File: config.mk
export PLATFORM = asap7
export DESIGN_NAME = composite_video_encoder_flat
export DESIGN_NICKNAME = d
export VERILOG_FILES = /design/src/rtl/composite_video_encoder_if.sv /design/src/rtl/composite_video_encoder.sv /design/src/flat_wrapper.sv
export SDC_FILE = /design/constraint.sdc
export NUM_CORES = 1
export LEC_CHECK = 0
export ABC_AREA = 1
export BUFFER_PORTS_ARGS = -buffer_cell BUFx4_ASAP7_75t_R
export CAP_MARGIN = 10
export CORE_MARGIN = 2.5
export CORE_UTILIZATION = 30
export CORNER = TC
export CTS_BUF_LIST = BUFx8_ASAP7_75t_R
export DETAILED_ROUTE_END_ITERATION = 16
export MAX_ROUTING_LAYER = M5
export PLACE_DENSITY = 0.54
export SLEW_MARGIN = 5
export SYNTH_ARGS = -nofsm -noshare
export SYNTH_HDL_FRONTEND = slang
export SYNTH_SLANG_ARGS = --single-unit
File: constraint.sdc
# times in ps, capacitances in fF
create_clock -name phaseClock -period 633 [get_ports phaseClock]
set_input_delay 94.95 -clock phaseClock [delete_from_list [all_inputs] [get_ports phaseClock]]
set_output_delay 94.95 -clock phaseClock [all_outputs]
set_load 0.5 [all_outputs]
File: src/rtl/composite_video_encoder_if.sv
// -----------------------------------------------------------------------------
// composite_video_encoder_if
// Sample-stream bundle between a video timing/colour source and the composite
// encoder.
//   palMode          : 0 = NTSC (c1=I, c2=Q), 1 = PAL (c1=U, c2=V)
//   lineStart        : one-cycle pulse at the start of each line
//   subcarrierPhase  : subcarrier phase index, PHASE_BITS wide
//   sync/burst/blank : timing flags
//   y, c1, c2        : signed luma and chroma, YUV_BITS wide
//   vSwitch          : PAL V-switch state returned by the encoder
//   dacSample        : composite DAC code returned by the encoder
// master = sample source, slave = encoder.
// -----------------------------------------------------------------------------
interface composite_video_if #(
    parameter int unsigned PHASE_BITS = 4,
    parameter int unsigned DAC_BITS   = 5,
    parameter int unsigned YUV_BITS   = 9
);
    logic                        palMode;
    logic                        lineStart;
    logic [PHASE_BITS-1:0]       subcarrierPhase;
    logic                        sync;
    logic                        burst;
    logic                        blank;
    logic signed [YUV_BITS-1:0]  y;
    logic signed [YUV_BITS-1:0]  c1;
    logic signed [YUV_BITS-1:0]  c2;
    logic                        vSwitch;
    logic [DAC_BITS-1:0]         dacSample;

    modport master (
        output palMode, lineStart, subcarrierPhase, sync, burst, blank, y, c1, c2,
        input  vSwitch, dacSample
    );

    modport slave (
        input  palMode, lineStart, subcarrierPhase, sync, burst, blank, y, c1, c2,
        output vSwitch, dacSample
    );
endinterface

File: src/rtl/composite_video_encoder.sv
// -----------------------------------------------------------------------------
// composite_video_encoder
// NTSC/PAL composite video sample generator driving an R-2R DAC.
// An input capture register is followed by four pipeline stages, so inputs
// sampled at edge n reach dacSample after edge n+4:
//   stage 1 : flag priority (sync > burst > blank > active), burst injection,
//             cos/sin LUT lookup, V-switch sign
//   stage 2 : luma scaling, chroma modulation, DAC offset
//   stage 3 : composite sum
//   stage 4 : DAC code extraction
// Ports:
//   phaseClock : sample clock (16x subcarrier at defaults)
//   reset      : synchronous, active-high
//   bus        : composite_video_if.slave (inputs, vSwitch, dacSample)
// Build option:
//   COMPOSITE_SATURATE_EN : clamp stage-4 code to [0, 2^DAC_BITS-1];
//                           undefined -> plain bit-slice (wrapping).
// -----------------------------------------------------------------------------
module composite_video_encoder #(
    parameter int unsigned PHASE_BITS      = 4,
    parameter int unsigned DAC_BITS        = 5,
    parameter int unsigned YUV_BITS        = 9,
    parameter int unsigned COS_FRAC_BITS   = 7,
    parameter int unsigned DAC_LEVEL_SHIFT = 11,
    parameter int unsigned SYNC_LEVEL      = 0,
    parameter int unsigned BLANK_LEVEL     = 8,
    parameter int unsigned BLACK_LEVEL     = 10
) (
    input  logic               phaseClock,
    input  logic               reset,
    composite_video_if.slave   bus
);

    localparam int unsigned LUT_DEPTH = 1 << PHASE_BITS;
    localparam int unsigned QUARTER   = 1 << (PHASE_BITS - 2);
    localparam int unsigned COS_W     = COS_FRAC_BITS + 1;
    localparam int unsigned PROD_W    = YUV_BITS + COS_W;
    localparam int unsigned SUM_A     = YUV_BITS + COS_FRAC_BITS + 3;
    localparam int unsigned SUM_B     = DAC_BITS + DAC_LEVEL_SHIFT + 2;
    localparam int unsigned SUM_W     = (SUM_A > SUM_B) ? SUM_A : SUM_B;
    localparam int unsigned AMP       = (1 << COS_FRAC_BITS) - 1;

    // Stage 3 only keeps the bits stage 4 consumes.
`ifdef COMPOSITE_SATURATE_EN
    localparam int unsigned S3_W = SUM_W - DAC_LEVEL_SHIFT;
`else
    localparam int unsigned S3_W = DAC_BITS;
`endif

    // Elaboration-time round(AMP*cos(2*pi*k/LUT_DEPTH)) using a fixed-point
    // (2^30) Taylor series on the first quadrant.
    function automatic int cos_entry(input int k);
        longint one;
        longint pi_fx;
        longint x;
        longint x2;
        longint term;
        longint acc;
        longint rnd;
        int     m;
        bit     neg;
        one   = 64'sd1 <<< 30;
        pi_fx = 64'sd3373259426;
        m     = k % int'(LUT_DEPTH);
        neg   = 1'b0;
        if (m > int'(LUT_DEPTH / 2)) begin
            m = int'(LUT_DEPTH) - m;
        end
        if (m > int'(LUT_DEPTH / 4)) begin
            m   = int'(LUT_DEPTH / 2) - m;
            neg = 1'b1;
        end
        x    = (2 * pi_fx * longint'(m)) / longint'(LUT_DEPTH);
        x2   = (x * x) >>> 30;
        term = one;
        acc  = one;
        for (int i = 1; i <= 9; i++) begin
            term = -(((term * x2) >>> 30) / longint'((2 * i - 1) * (2 * i)));
            acc  = acc + term;
        end
        rnd = (acc * longint'(AMP) + (one >>> 1)) >>> 30;
        return neg ? -int'(rnd) : int'(rnd);
    endfunction

    logic signed [COS_W-1:0] cos_lut [LUT_DEPTH];

    for (genvar k = 0; k < LUT_DEPTH; k++) begin : g_lut
        localparam logic signed [COS_W-1:0] ENTRY = COS_W'(cos_entry(k));
        assign cos_lut[k] = ENTRY;
    end

    // V-switch
    logic vswitch_d, vswitch_q;

    // Input capture
    logic                       in_pal_d,   in_pal_q;
    logic                       in_vsw_d,   in_vsw_q;
    logic                       in_sync_d,  in_sync_q;
    logic                       in_burst_d, in_burst_q;
    logic                       in_blank_d, in_blank_q;
    logic [PHASE_BITS-1:0]      in_phase_d, in_phase_q;
    logic signed [YUV_BITS-1:0] in_y_d,     in_y_q;
    logic signed [YUV_BITS-1:0] in_c1_d,    in_c1_q;
    logic signed [YUV_BITS-1:0] in_c2_d,    in_c2_q;

    // Stage 1
    logic signed [YUV_BITS-1:0] s1_y_d,   s1_y_q;
    logic signed [YUV_BITS-1:0] s1_c1_d,  s1_c1_q;
    logic signed [YUV_BITS-1:0] s1_c2_d,  s1_c2_q;
    logic [DAC_BITS-1:0]        s1_off_d, s1_off_q;
    logic signed [COS_W-1:0]    s1_cos_d, s1_cos_q;
    logic signed [COS_W-1:0]    s1_sin_d, s1_sin_q;
    logic                       s1_neg_d, s1_neg_q;

    // Stage 2
    logic signed [SUM_W-1:0]    s2_yc_d,  s2_yc_q;
    logic signed [SUM_W-1:0]    s2_c1c_d, s2_c1c_q;
    logic signed [SUM_W-1:0]    s2_c2c_d, s2_c2c_q;
    logic signed [SUM_W-1:0]    s2_off_d, s2_off_q;

    // Stage 3 / 4
    logic [S3_W-1:0]            s3_sum_d, s3_sum_q;
    logic [DAC_BITS-1:0]        dac_d,    dac_q;

    logic [PHASE_BITS-1:0]      sin_idx;
    logic signed [PROD_W-1:0]   c1_prod;
    logic signed [PROD_W-1:0]   c2_prod;

    // Next-state logic for every pipeline register
    always_comb begin
        // V-switch: toggles per PAL line, held at 0 in NTSC
        vswitch_d  = bus.palMode ? (vswitch_q ^ bus.lineStart) : 1'b0;

        // Input capture; the V-switch sign travels with the sample
        in_pal_d   = bus.palMode;
        in_vsw_d   = vswitch_q;
        in_sync_d  = bus.sync;
        in_burst_d = bus.burst;
        in_blank_d = bus.blank;
        in_phase_d = bus.subcarrierPhase;
        in_y_d     = bus.y;
        in_c1_d    = bus.c1;
        in_c2_d    = bus.c2;

        // Stage 1: flag priority and burst injection
        s1_y_d   = '0;
        s1_c1_d  = '0;
        s1_c2_d  = '0;
        s1_off_d = DAC_BITS'(BLANK_LEVEL);
        if (in_sync_q) begin
            s1_off_d = DAC_BITS'(SYNC_LEVEL);
        end else if (in_burst_q) begin
            if (in_pal_q) begin
                // 135 deg; stage 2 swings it to -135 deg on V-switched lines
                s1_c1_d = YUV_BITS'(-45);
                s1_c2_d = YUV_BITS'(45);
            end else begin
                // amplitude 64 at -57 deg
                s1_c1_d = YUV_BITS'(35);
                s1_c2_d = YUV_BITS'(-54);
            end
        end else if (!in_blank_q) begin
            s1_off_d = DAC_BITS'(BLACK_LEVEL);
            s1_y_d   = in_y_q;
            s1_c1_d  = in_c1_q;
            s1_c2_d  = in_c2_q;
        end
        sin_idx  = in_phase_q - PHASE_BITS'(QUARTER);
        s1_cos_d = cos_lut[in_phase_q];
        s1_sin_d = cos_lut[sin_idx];
        s1_neg_d = in_pal_q & in_vsw_q;

        // Stage 2: scale luma, modulate chroma, offset (level + 0.5)
        c1_prod  = PROD_W'(s1_c1_q) * PROD_W'(s1_cos_q);
        c2_prod  = PROD_W'(s1_c2_q) * PROD_W'(s1_sin_q);
        s2_yc_d  = SUM_W'(s1_y_q) <<< COS_FRAC_BITS;
        s2_c1c_d = SUM_W'(c1_prod);
        s2_c2c_d = s1_neg_q ? -SUM_W'(c2_prod) : SUM_W'(c2_prod);
        s2_off_d = SUM_W'({s1_off_q, 1'b1}) <<< (DAC_LEVEL_SHIFT - 1);

        // Stage 3: composite sum, pre-shifted to DAC scale
        s3_sum_d = S3_W'((s2_yc_q + s2_c1c_q + s2_c2c_q + s2_off_q) >>> DAC_LEVEL_SHIFT);

        // Stage 4: DAC code
`ifdef COMPOSITE_SATURATE_EN
        if (s3_sum_q[S3_W-1]) begin
            dac_d = '0;
        end else if (|s3_sum_q[S3_W-2:DAC_BITS]) begin
            dac_d = '1;
        end else begin
            dac_d = s3_sum_q[DAC_BITS-1:0];
        end
`else
        dac_d = s3_sum_q;
`endif
    end

    // Pipeline registers; reset fills every stage with a blank sample
    always_ff @(posedge phaseClock) begin
        if (reset) begin
            vswitch_q  <= 1'b0;
            in_pal_q   <= 1'b0;
            in_vsw_q   <= 1'b0;
            in_sync_q  <= 1'b0;
            in_burst_q <= 1'b0;
            in_blank_q <= 1'b1;
            in_phase_q <= '0;
            in_y_q     <= '0;
            in_c1_q    <= '0;
            in_c2_q    <= '0;
            s1_y_q     <= '0;
            s1_c1_q    <= '0;
            s1_c2_q    <= '0;
            s1_off_q   <= DAC_BITS'(BLANK_LEVEL);
            s1_cos_q   <= '0;
            s1_sin_q   <= '0;
            s1_neg_q   <= 1'b0;
            s2_yc_q    <= '0;
            s2_c1c_q   <= '0;
            s2_c2c_q   <= '0;
            s2_off_q   <= SUM_W'({DAC_BITS'(BLANK_LEVEL), 1'b1}) <<< (DAC_LEVEL_SHIFT - 1);
            s3_sum_q   <= S3_W'(BLANK_LEVEL);
            dac_q      <= DAC_BITS'(BLANK_LEVEL);
        end else begin
            vswitch_q  <= vswitch_d;
            in_pal_q   <= in_pal_d;
            in_vsw_q   <= in_vsw_d;
            in_sync_q  <= in_sync_d;
            in_burst_q <= in_burst_d;
            in_blank_q <= in_blank_d;
            in_phase_q <= in_phase_d;
            in_y_q     <= in_y_d;
            in_c1_q    <= in_c1_d;
            in_c2_q    <= in_c2_d;
            s1_y_q     <= s1_y_d;
            s1_c1_q    <= s1_c1_d;
            s1_c2_q    <= s1_c2_d;
            s1_off_q   <= s1_off_d;
            s1_cos_q   <= s1_cos_d;
            s1_sin_q   <= s1_sin_d;
            s1_neg_q   <= s1_neg_d;
            s2_yc_q    <= s2_yc_d;
            s2_c1c_q   <= s2_c1c_d;
            s2_c2c_q   <= s2_c2c_d;
            s2_off_q   <= s2_off_d;
            s3_sum_q   <= s3_sum_d;
            dac_q      <= dac_d;
        end
    end

    assign bus.vSwitch   = vswitch_q;
    assign bus.dacSample = dac_q;

endmodule
File: src/flat_wrapper.sv
// flat-port wrapper written by rule: the top's interface ports become plain ports
module composite_video_encoder_flat 
#(
    parameter int unsigned PHASE_BITS      = 4,
    parameter int unsigned DAC_BITS        = 5,
    parameter int unsigned YUV_BITS        = 9,
    parameter int unsigned COS_FRAC_BITS   = 7,
    parameter int unsigned DAC_LEVEL_SHIFT = 11,
    parameter int unsigned SYNC_LEVEL      = 0,
    parameter int unsigned BLANK_LEVEL     = 8,
    parameter int unsigned BLACK_LEVEL     = 10
)
  (phaseClock, reset, bus_palMode, bus_lineStart, bus_subcarrierPhase, bus_sync, bus_burst, bus_blank, bus_y, bus_c1, bus_c2, bus_vSwitch, bus_dacSample);
  composite_video_if #(.PHASE_BITS(PHASE_BITS), .DAC_BITS(DAC_BITS), .YUV_BITS(YUV_BITS)) bus_i ();
  input  logic phaseClock;
  input  logic reset;
  input wire logic [$bits(bus_i.palMode)-1:0] bus_palMode;
  input wire logic [$bits(bus_i.lineStart)-1:0] bus_lineStart;
  input wire logic [$bits(bus_i.subcarrierPhase)-1:0] bus_subcarrierPhase;
  input wire logic [$bits(bus_i.sync)-1:0] bus_sync;
  input wire logic [$bits(bus_i.burst)-1:0] bus_burst;
  input wire logic [$bits(bus_i.blank)-1:0] bus_blank;
  input wire logic [$bits(bus_i.y)-1:0] bus_y;
  input wire logic [$bits(bus_i.c1)-1:0] bus_c1;
  input wire logic [$bits(bus_i.c2)-1:0] bus_c2;
  output wire logic [$bits(bus_i.vSwitch)-1:0] bus_vSwitch;
  output wire logic [$bits(bus_i.dacSample)-1:0] bus_dacSample;
  assign bus_i.palMode = bus_palMode;
  assign bus_i.lineStart = bus_lineStart;
  assign bus_i.subcarrierPhase = bus_subcarrierPhase;
  assign bus_i.sync = bus_sync;
  assign bus_i.burst = bus_burst;
  assign bus_i.blank = bus_blank;
  assign bus_i.y = bus_y;
  assign bus_i.c1 = bus_c1;
  assign bus_i.c2 = bus_c2;
  assign bus_vSwitch = bus_i.vSwitch;
  assign bus_dacSample = bus_i.dacSample;
  composite_video_encoder #(.PHASE_BITS(PHASE_BITS), .DAC_BITS(DAC_BITS), .YUV_BITS(YUV_BITS), .COS_FRAC_BITS(COS_FRAC_BITS), .DAC_LEVEL_SHIFT(DAC_LEVEL_SHIFT), .SYNC_LEVEL(SYNC_LEVEL), .BLANK_LEVEL(BLANK_LEVEL), .BLACK_LEVEL(BLACK_LEVEL)) u_core (.phaseClock(phaseClock), .reset(reset), .bus(bus_i));
endmodule
After elaboration in Yosys (flattened, before gate mapping)
Memory sizes are Yosys's and may differ from the RTL's. A register that Yosys moved wholly into a read port is not among the register bits.
Index checks and enable logic that the tools add are counted.
W data, S select, Z words.
{"block": "op_classes", "n_addsub": 5, "multipliers": 2, "muxes": 10, "n_bitwise": 5, "reduce_logical": 4}
{"cell": "$mux W9", "count": 6}
{"cell": "$add A16 B16 Y16", "count": 3}
{"cell": "$mul A9 B8 Y16", "count": 2}
{"cell": "$mux W16", "count": 1}
{"cell": "$neg A16 Y16", "count": 1}
{"cell": "$not A4 Y5", "count": 2}
{"cell": "$mux W4", "count": 2}
{"cell": "$reduce_or A2 Y1", "count": 2}
{"cell": "$reduce_or A4 Y1", "count": 1}
{"cell": "$sub A4 B3 Y4 const B", "count": 1}
{"cell": "$reduce_or A3 Y1", "count": 1}
{"cell": "$mux W2", "count": 1}
{"cell": "$and A1 B1 Y1", "count": 1}
{"cell": "$not A1 Y1", "count": 1}
{"cell": "$xor A1 B1 Y1", "count": 1}
{"block": "word_totals", "mem_bits_ro": 256, "regBits": 144, "elab_cells": 52, "out_inout_bits": 6, "mem_count": 2, "in_bits": 38}
{"memory": "(name not given)", "words": 16, "word_bits": 8, "read_ports": 1, "rd_clocked_by_memory_dff": 1, "wr": 0, "line_no": "composite_video_encoder.sv:170", "rtl": "s1_sin_d = cos_lut[sin_idx];"}
{"memory": "(name not given)", "words": 16, "word_bits": 8, "read_ports": 1, "rd_clocked_by_memory_dff": 1, "wr": 0, "line_no": "composite_video_encoder.sv:169", "rtl": "s1_cos_d = cos_lut[in_phase_q];"}

Longest topological paths before layout
{"block": "depth", "ltp_word": 3, "depth_mapped": 26, "depth_no_buf": 25}

Worst setup path before layout
OpenSTA, ideal clock, no wires.
{"block": "synth_path", "path_type": "reg2reg", "from": "register u_core.s1_sin_q[4]", "to": "register u_core.s2_c2c_q[15]", "arrival_time_ps": 665.5, "slack_ps": -53.5, "period_less_slack_ps": 686.5, "setup_time_ps": 21.0, "path_stages_with_launch": 26, "path_cell_list": "DFFHQNx1 -> BUFx2 -> INVx1 -> NAND2x1 -> OR3x1 -> AND2x2 -> XOR2x2 -> XOR2x2 -> XOR2x2 -> FAx1 -> FAx1 -> INVx1 -> FAx1 -> INVx1 -> OA21x2 -> OAI21x1 -> NAND2x1 -> AO22x1 -> NOR2x1 -> OAI21x1 -> INVx1 -> NOR2x1 -> INVx1 -> AO21x1 -> NAND3x1 -> AOI21x1"}
{"block": "synth_via", "elab_chain_len": 3}
{"element": "start, declared", "line_no": "composite_video_encoder.sv:112", "rtl": "logic signed [COS_W-1:0] s1_sin_d, s1_sin_q;"}
{"element": "$mul A9 B8 Y16 *", "line_no": "composite_video_encoder.sv:175", "rtl": "c2_prod = PROD_W'(s1_c2_q) * PROD_W'(s1_sin_q);"}
{"element": "$neg A16 Y16", "line_no": "composite_video_encoder.sv:178", "rtl": "s2_c2c_d = s1_neg_q ? -SUM_W'(c2_prod) : SUM_W'(c2_prod);"}
{"element": "$mux W16 *", "line_no": "composite_video_encoder.sv:178"}
{"element": "end signal, assigned", "line_no": "composite_video_encoder.sv:220", "rtl": "s2_c2c_q <= '0;"}
{"element": "end signal, assigned", "line_no": "composite_video_encoder.sv:244", "rtl": "s2_c2c_q <= s2_c2c_d;"}
{"element": "end, declared", "line_no": "composite_video_encoder.sv:118", "rtl": "logic signed [SUM_W-1:0] s2_c2c_d, s2_c2c_q;"}
Mark *: on every way between the ends. The rest lies on a longest branch, timed or not.
A chain may end at the register's enable or synchronous reset.

Worst setup path after layout
{"block": "layout_path", "from": "register u_core.s1_sin_q[0]", "to": "register u_core.s2_c2c_q[13]"}
Same word-level chain as after synthesis.

==> reports/results.tsv <==
metric	value	unit
status	finished with violations	
violations	setup timing	
cp-start-kind	flop	
hold_buffers	0	
ys_warn_count	1	
fmax	1530	MHz
cp_max_fo	3	
end_kind	flop	
setup_viol	6	
dieArea	750	um2
path_class	reg -> reg	
cp_common_cell	FAx1	
hold_viol_final	0	
core	494	um2
die-height	27.4	um
synth_area_leader_cell	DFFHQNx1	
cts_tree	done	
grt_start_max_net_pins	41	
layout_min_cycle_time	653	ps
final_cells	1656	
synth_seq_cells	136	
syn-instance-count	1255	
dr_wl_m3	1260	um
ys_seq_area_share	26.4	%
final_cell_area	181	um2
skew	6.35	ps
synth_simple_gate_area_share	26.0	%
synth_cell_type_count	42	
peakVddDrop	0.00153	V
die_x	27.4	um
cts_buffers	17	
hpwl	2200	um
overflow	0	
initial_core_util	30.5	%
synth_comb_area_leader	simple AND/OR/NAND/NOR gates	
vias	9209	
cts_sinks	136	
dpl_cell_area	171	um2
setup_tns	-90.6	ps
drt_iter0_markers	179	
cp.arrival	707	ps
crit_slowest_cell	FAx1	
area_growth	20.2	%
min_path_type	reg -> reg	
powerDensity	3850	mW/mm2
syn_avg_cell_area	0.120	um2
port_buffers	43	
total_leakage_power	182	nW
clk_pin_slew_worst_paths	18	ps
vias_per_cell	5.56	
diodes	0	
drc	0	
root_buffer	BUFx8	
wl	2460	um
final_core_util	36.6	%
synthXorXnorAreaFrac	8.77	%
clk_latency	66	ps
synth_compound_area_share	11.6	%
dpl_worst_slack	-37.9	ps
nNetsFinal	1632	
grt_use_total	5.49	%
synth.area.top_cells	DFFHQNx1 26%, FAx1 15%, NOR2x1 11%, INVx1 8.2%, XOR2x2 7.1%	
postRouteAntennaNets	0	
grt_pass1_wl	4240	um
synthesis.area	150	um2
layout-drive-gt1-share	38.3	%
slew_headroom	49.6	%
wl_per_cell	1.49	um
worstMarginPinSlew	161	ps
grt_pass1_vias	9225	
synthAdderAreaFrac	15.7	%
first_pass_iters	4	
num_rows	82	
drv_cap	0	
wl_m2	999	um
h-tree-depth	4	
path_cells	BUFx6f > BUFx6f > NOR2x1 > XOR2x2 > FAx1 > INVx1 > XOR2x2 > FAx1 > FAx1 > INVx1 > FAx1 > INVx1 > BUFx3 > BUFx3 > XOR2x2 > BUFx6f > NOR3x2 > NAND3x2 > NOR3x2 > AOI21x1 > XOR2x1 > NOR2x1	
synth_fp_nets	1407	
rsz0062_at_grt	true	
period_share	103	%
post-place-cells	1577	
slew_viol_final	0	
layout_setup_ws	-19.6	ps
gp_congestion	0.607	
slowest_delay	68	ps
top_level_ports	44	
synth_top_area_share	26.4	%
async_flop_share	0	%
synth_ff_type	DFFHQNx1	
required	687	ps
cts_buffer_depth	2	
wl_m4	154	um
-- registers in the layout, indices dropped and copies added (netlist names), 2 cells and up --
| signal | cells |
|---|---|
| u_core.in_y_q | 9 |
| u_core.s2_c1c_q | 16 |
| u_core.s1_c2_q | 9 |
| u_core.bus.dacSample | 5 |
| u_core.s1_cos_q | 8 |
| u_core.s2_yc_q | 9 |
| u_core.in_phase_q | 4 |
| u_core.s1_sin_q | 8 |
| u_core.in_c1_q | 9 |
| u_core.s2_off_q | 2 |
| u_core.s2_c2c_q | 16 |
| u_core.s1_c1_q | 9 |
| u_core.s1_off_q | 2 |
| u_core.s1_y_q | 9 |
| u_core.in_c2_q | 9 |
| u_core.dac_d | 5 |
-- critical path: cells and delay by family (launching register included) --
| family | cells | cell delay, ps |
|---|---|---|
| flops | 1 | 65 |
| simple gates | 5 | 85 |
| compound gates | 1 | 24 |
| xor+xnor | 4 | 133 |
| buf+inv | 8 | 158 |
| fa+ha+maj | 4 | 172 |
-- report_power, final --
| group | switching [mW] | internal (mW) | total (mW) |
|---|---|---|---|
| combinational | 0.101 | 0.100 | 0.201 |
| sequential | 0.00976 | 0.273 | 0.283 |
| clock | 0.105 | 0.107 | 0.212 |
-- area by class of cell --
class                           instances  area [um2]
Tap cell                              164        4.78
Timing Repair Buffer                  259        24.4
Clock buffer                           18        3.15
Multi-Input combinational cell        779        94.2
Sequential cell                       136        39.7
Inverter                              287        13.0
Fill cell                            2373         313
Clock inverter                         13        1.40
-- cell families (layout without fill, tap and decap cells) --
group                      Yosys count  in the layout
and+or+nand+nor                    417            417
buffers and inverters              340            577
AOI/OAI and AO/OA                  164            164
DFF                                136            136
adders and majority gates          116            116
xor gates and xnor gates            82             82
-- per-layer routing --
metal	vias to the layer above	global-route usage [%]	share of wire, %
M3	196	8.74	51
M6	0	-	0
M2	5060	9.20	41
M5	0	0.893	1.7
M1	3922	-	-
M7	-	-	0
M4	31	1.58	6.3
-- cell usage in the layout, fill, tap and decap left out, types with 6 or more instances in the layout --
| master | netlist | final |
|---|---|---|
| NOR2x2 | 6 | 15 |
| AOI21x1 | 26 | 26 |
| AND3x1 | 27 | 27 |
| AND2x2 | 87 | 84 |
| OR2x2 | 6 | 6 |
| AO21x1 | 52 | 52 |
| DFFHQNx1 | 136 | 134 |
| BUFx6f | 10 | 19 |
| NAND2x1 | 54 | 53 |
| NAND3x1 | 10 | 8 |
| XNOR2x2 | 13 | 13 |
| BUFx4 | 0 | 43 |
| BUFx3 | 3 | 197 |
| BUFx8 | 0 | 18 |
| FAx1 | 114 | 114 |
| INVx2 | 3 | 24 |
| OA21x2 | 35 | 35 |
| OR3x1 | 18 | 18 |
| NOR2x1 | 192 | 183 |
| OA211x2 | 9 | 9 |
| OAI21x1 | 21 | 21 |
| XOR2x2 | 67 | 67 |
| INVx1 | 281 | 261 |
-- path summary, 6_finish.rpt --
path                      startpoint                   to  slack (ps)  cells after the start
setup reg to reg  u_core.s1_sin_q[0]  u_core.s2_c2c_q[13]         -20                     22
setup / recovery  u_core.s1_sin_q[0]  u_core.s2_c2c_q[13]         -20                     22
hold / removal      u_core.s1_y_q[2]    u_core.s2_yc_q[9]          45                      1
hold reg to reg     u_core.s1_y_q[2]    u_core.s2_yc_q[9]          45                      1
-- through the flow --
step | hold WS [ps] | power [mW]
finish | 45.4 | 0.696
detailed placement | 46.4 | 0.484
global route | 46.8 | 0.720
floorplan | 45.7 | 0.439
CTS | 46.1 | 0.699
global placement | 46.4 | 0.483
-- synthesized netlist by cell type, types with 4 or more instances --
cell type / n
OR3x1: 18
INVx1: 281
OA211x2: 9
NAND2x1: 54
XOR2x2: 67
NOR2x1: 192
NOR2x2: 6
AOI21x1: 26
BUFx4f: 4
BUFx2: 36
OR2x2: 6
AO32x1: 5
NOR3x1: 5
AND2x2: 87
BUFx6f: 10
NAND3x1: 10
FAx1: 114
OAI21x1: 21
AO21x1: 52
AND3x1: 27
XNOR2x2: 13
AO22x1: 7
OA21x2: 35
DFFHQNx1: 136
-- what timing repair did --
action / CTS / global route
pin swaps: 59 / 78
endpoints found under the hold margin: 0 / 0
gates resized for setup: 16 / 14
setup buffers: 31 / 20
endpoints found under the setup margin: 9 / 10
(Power assumes the default switching activity.)
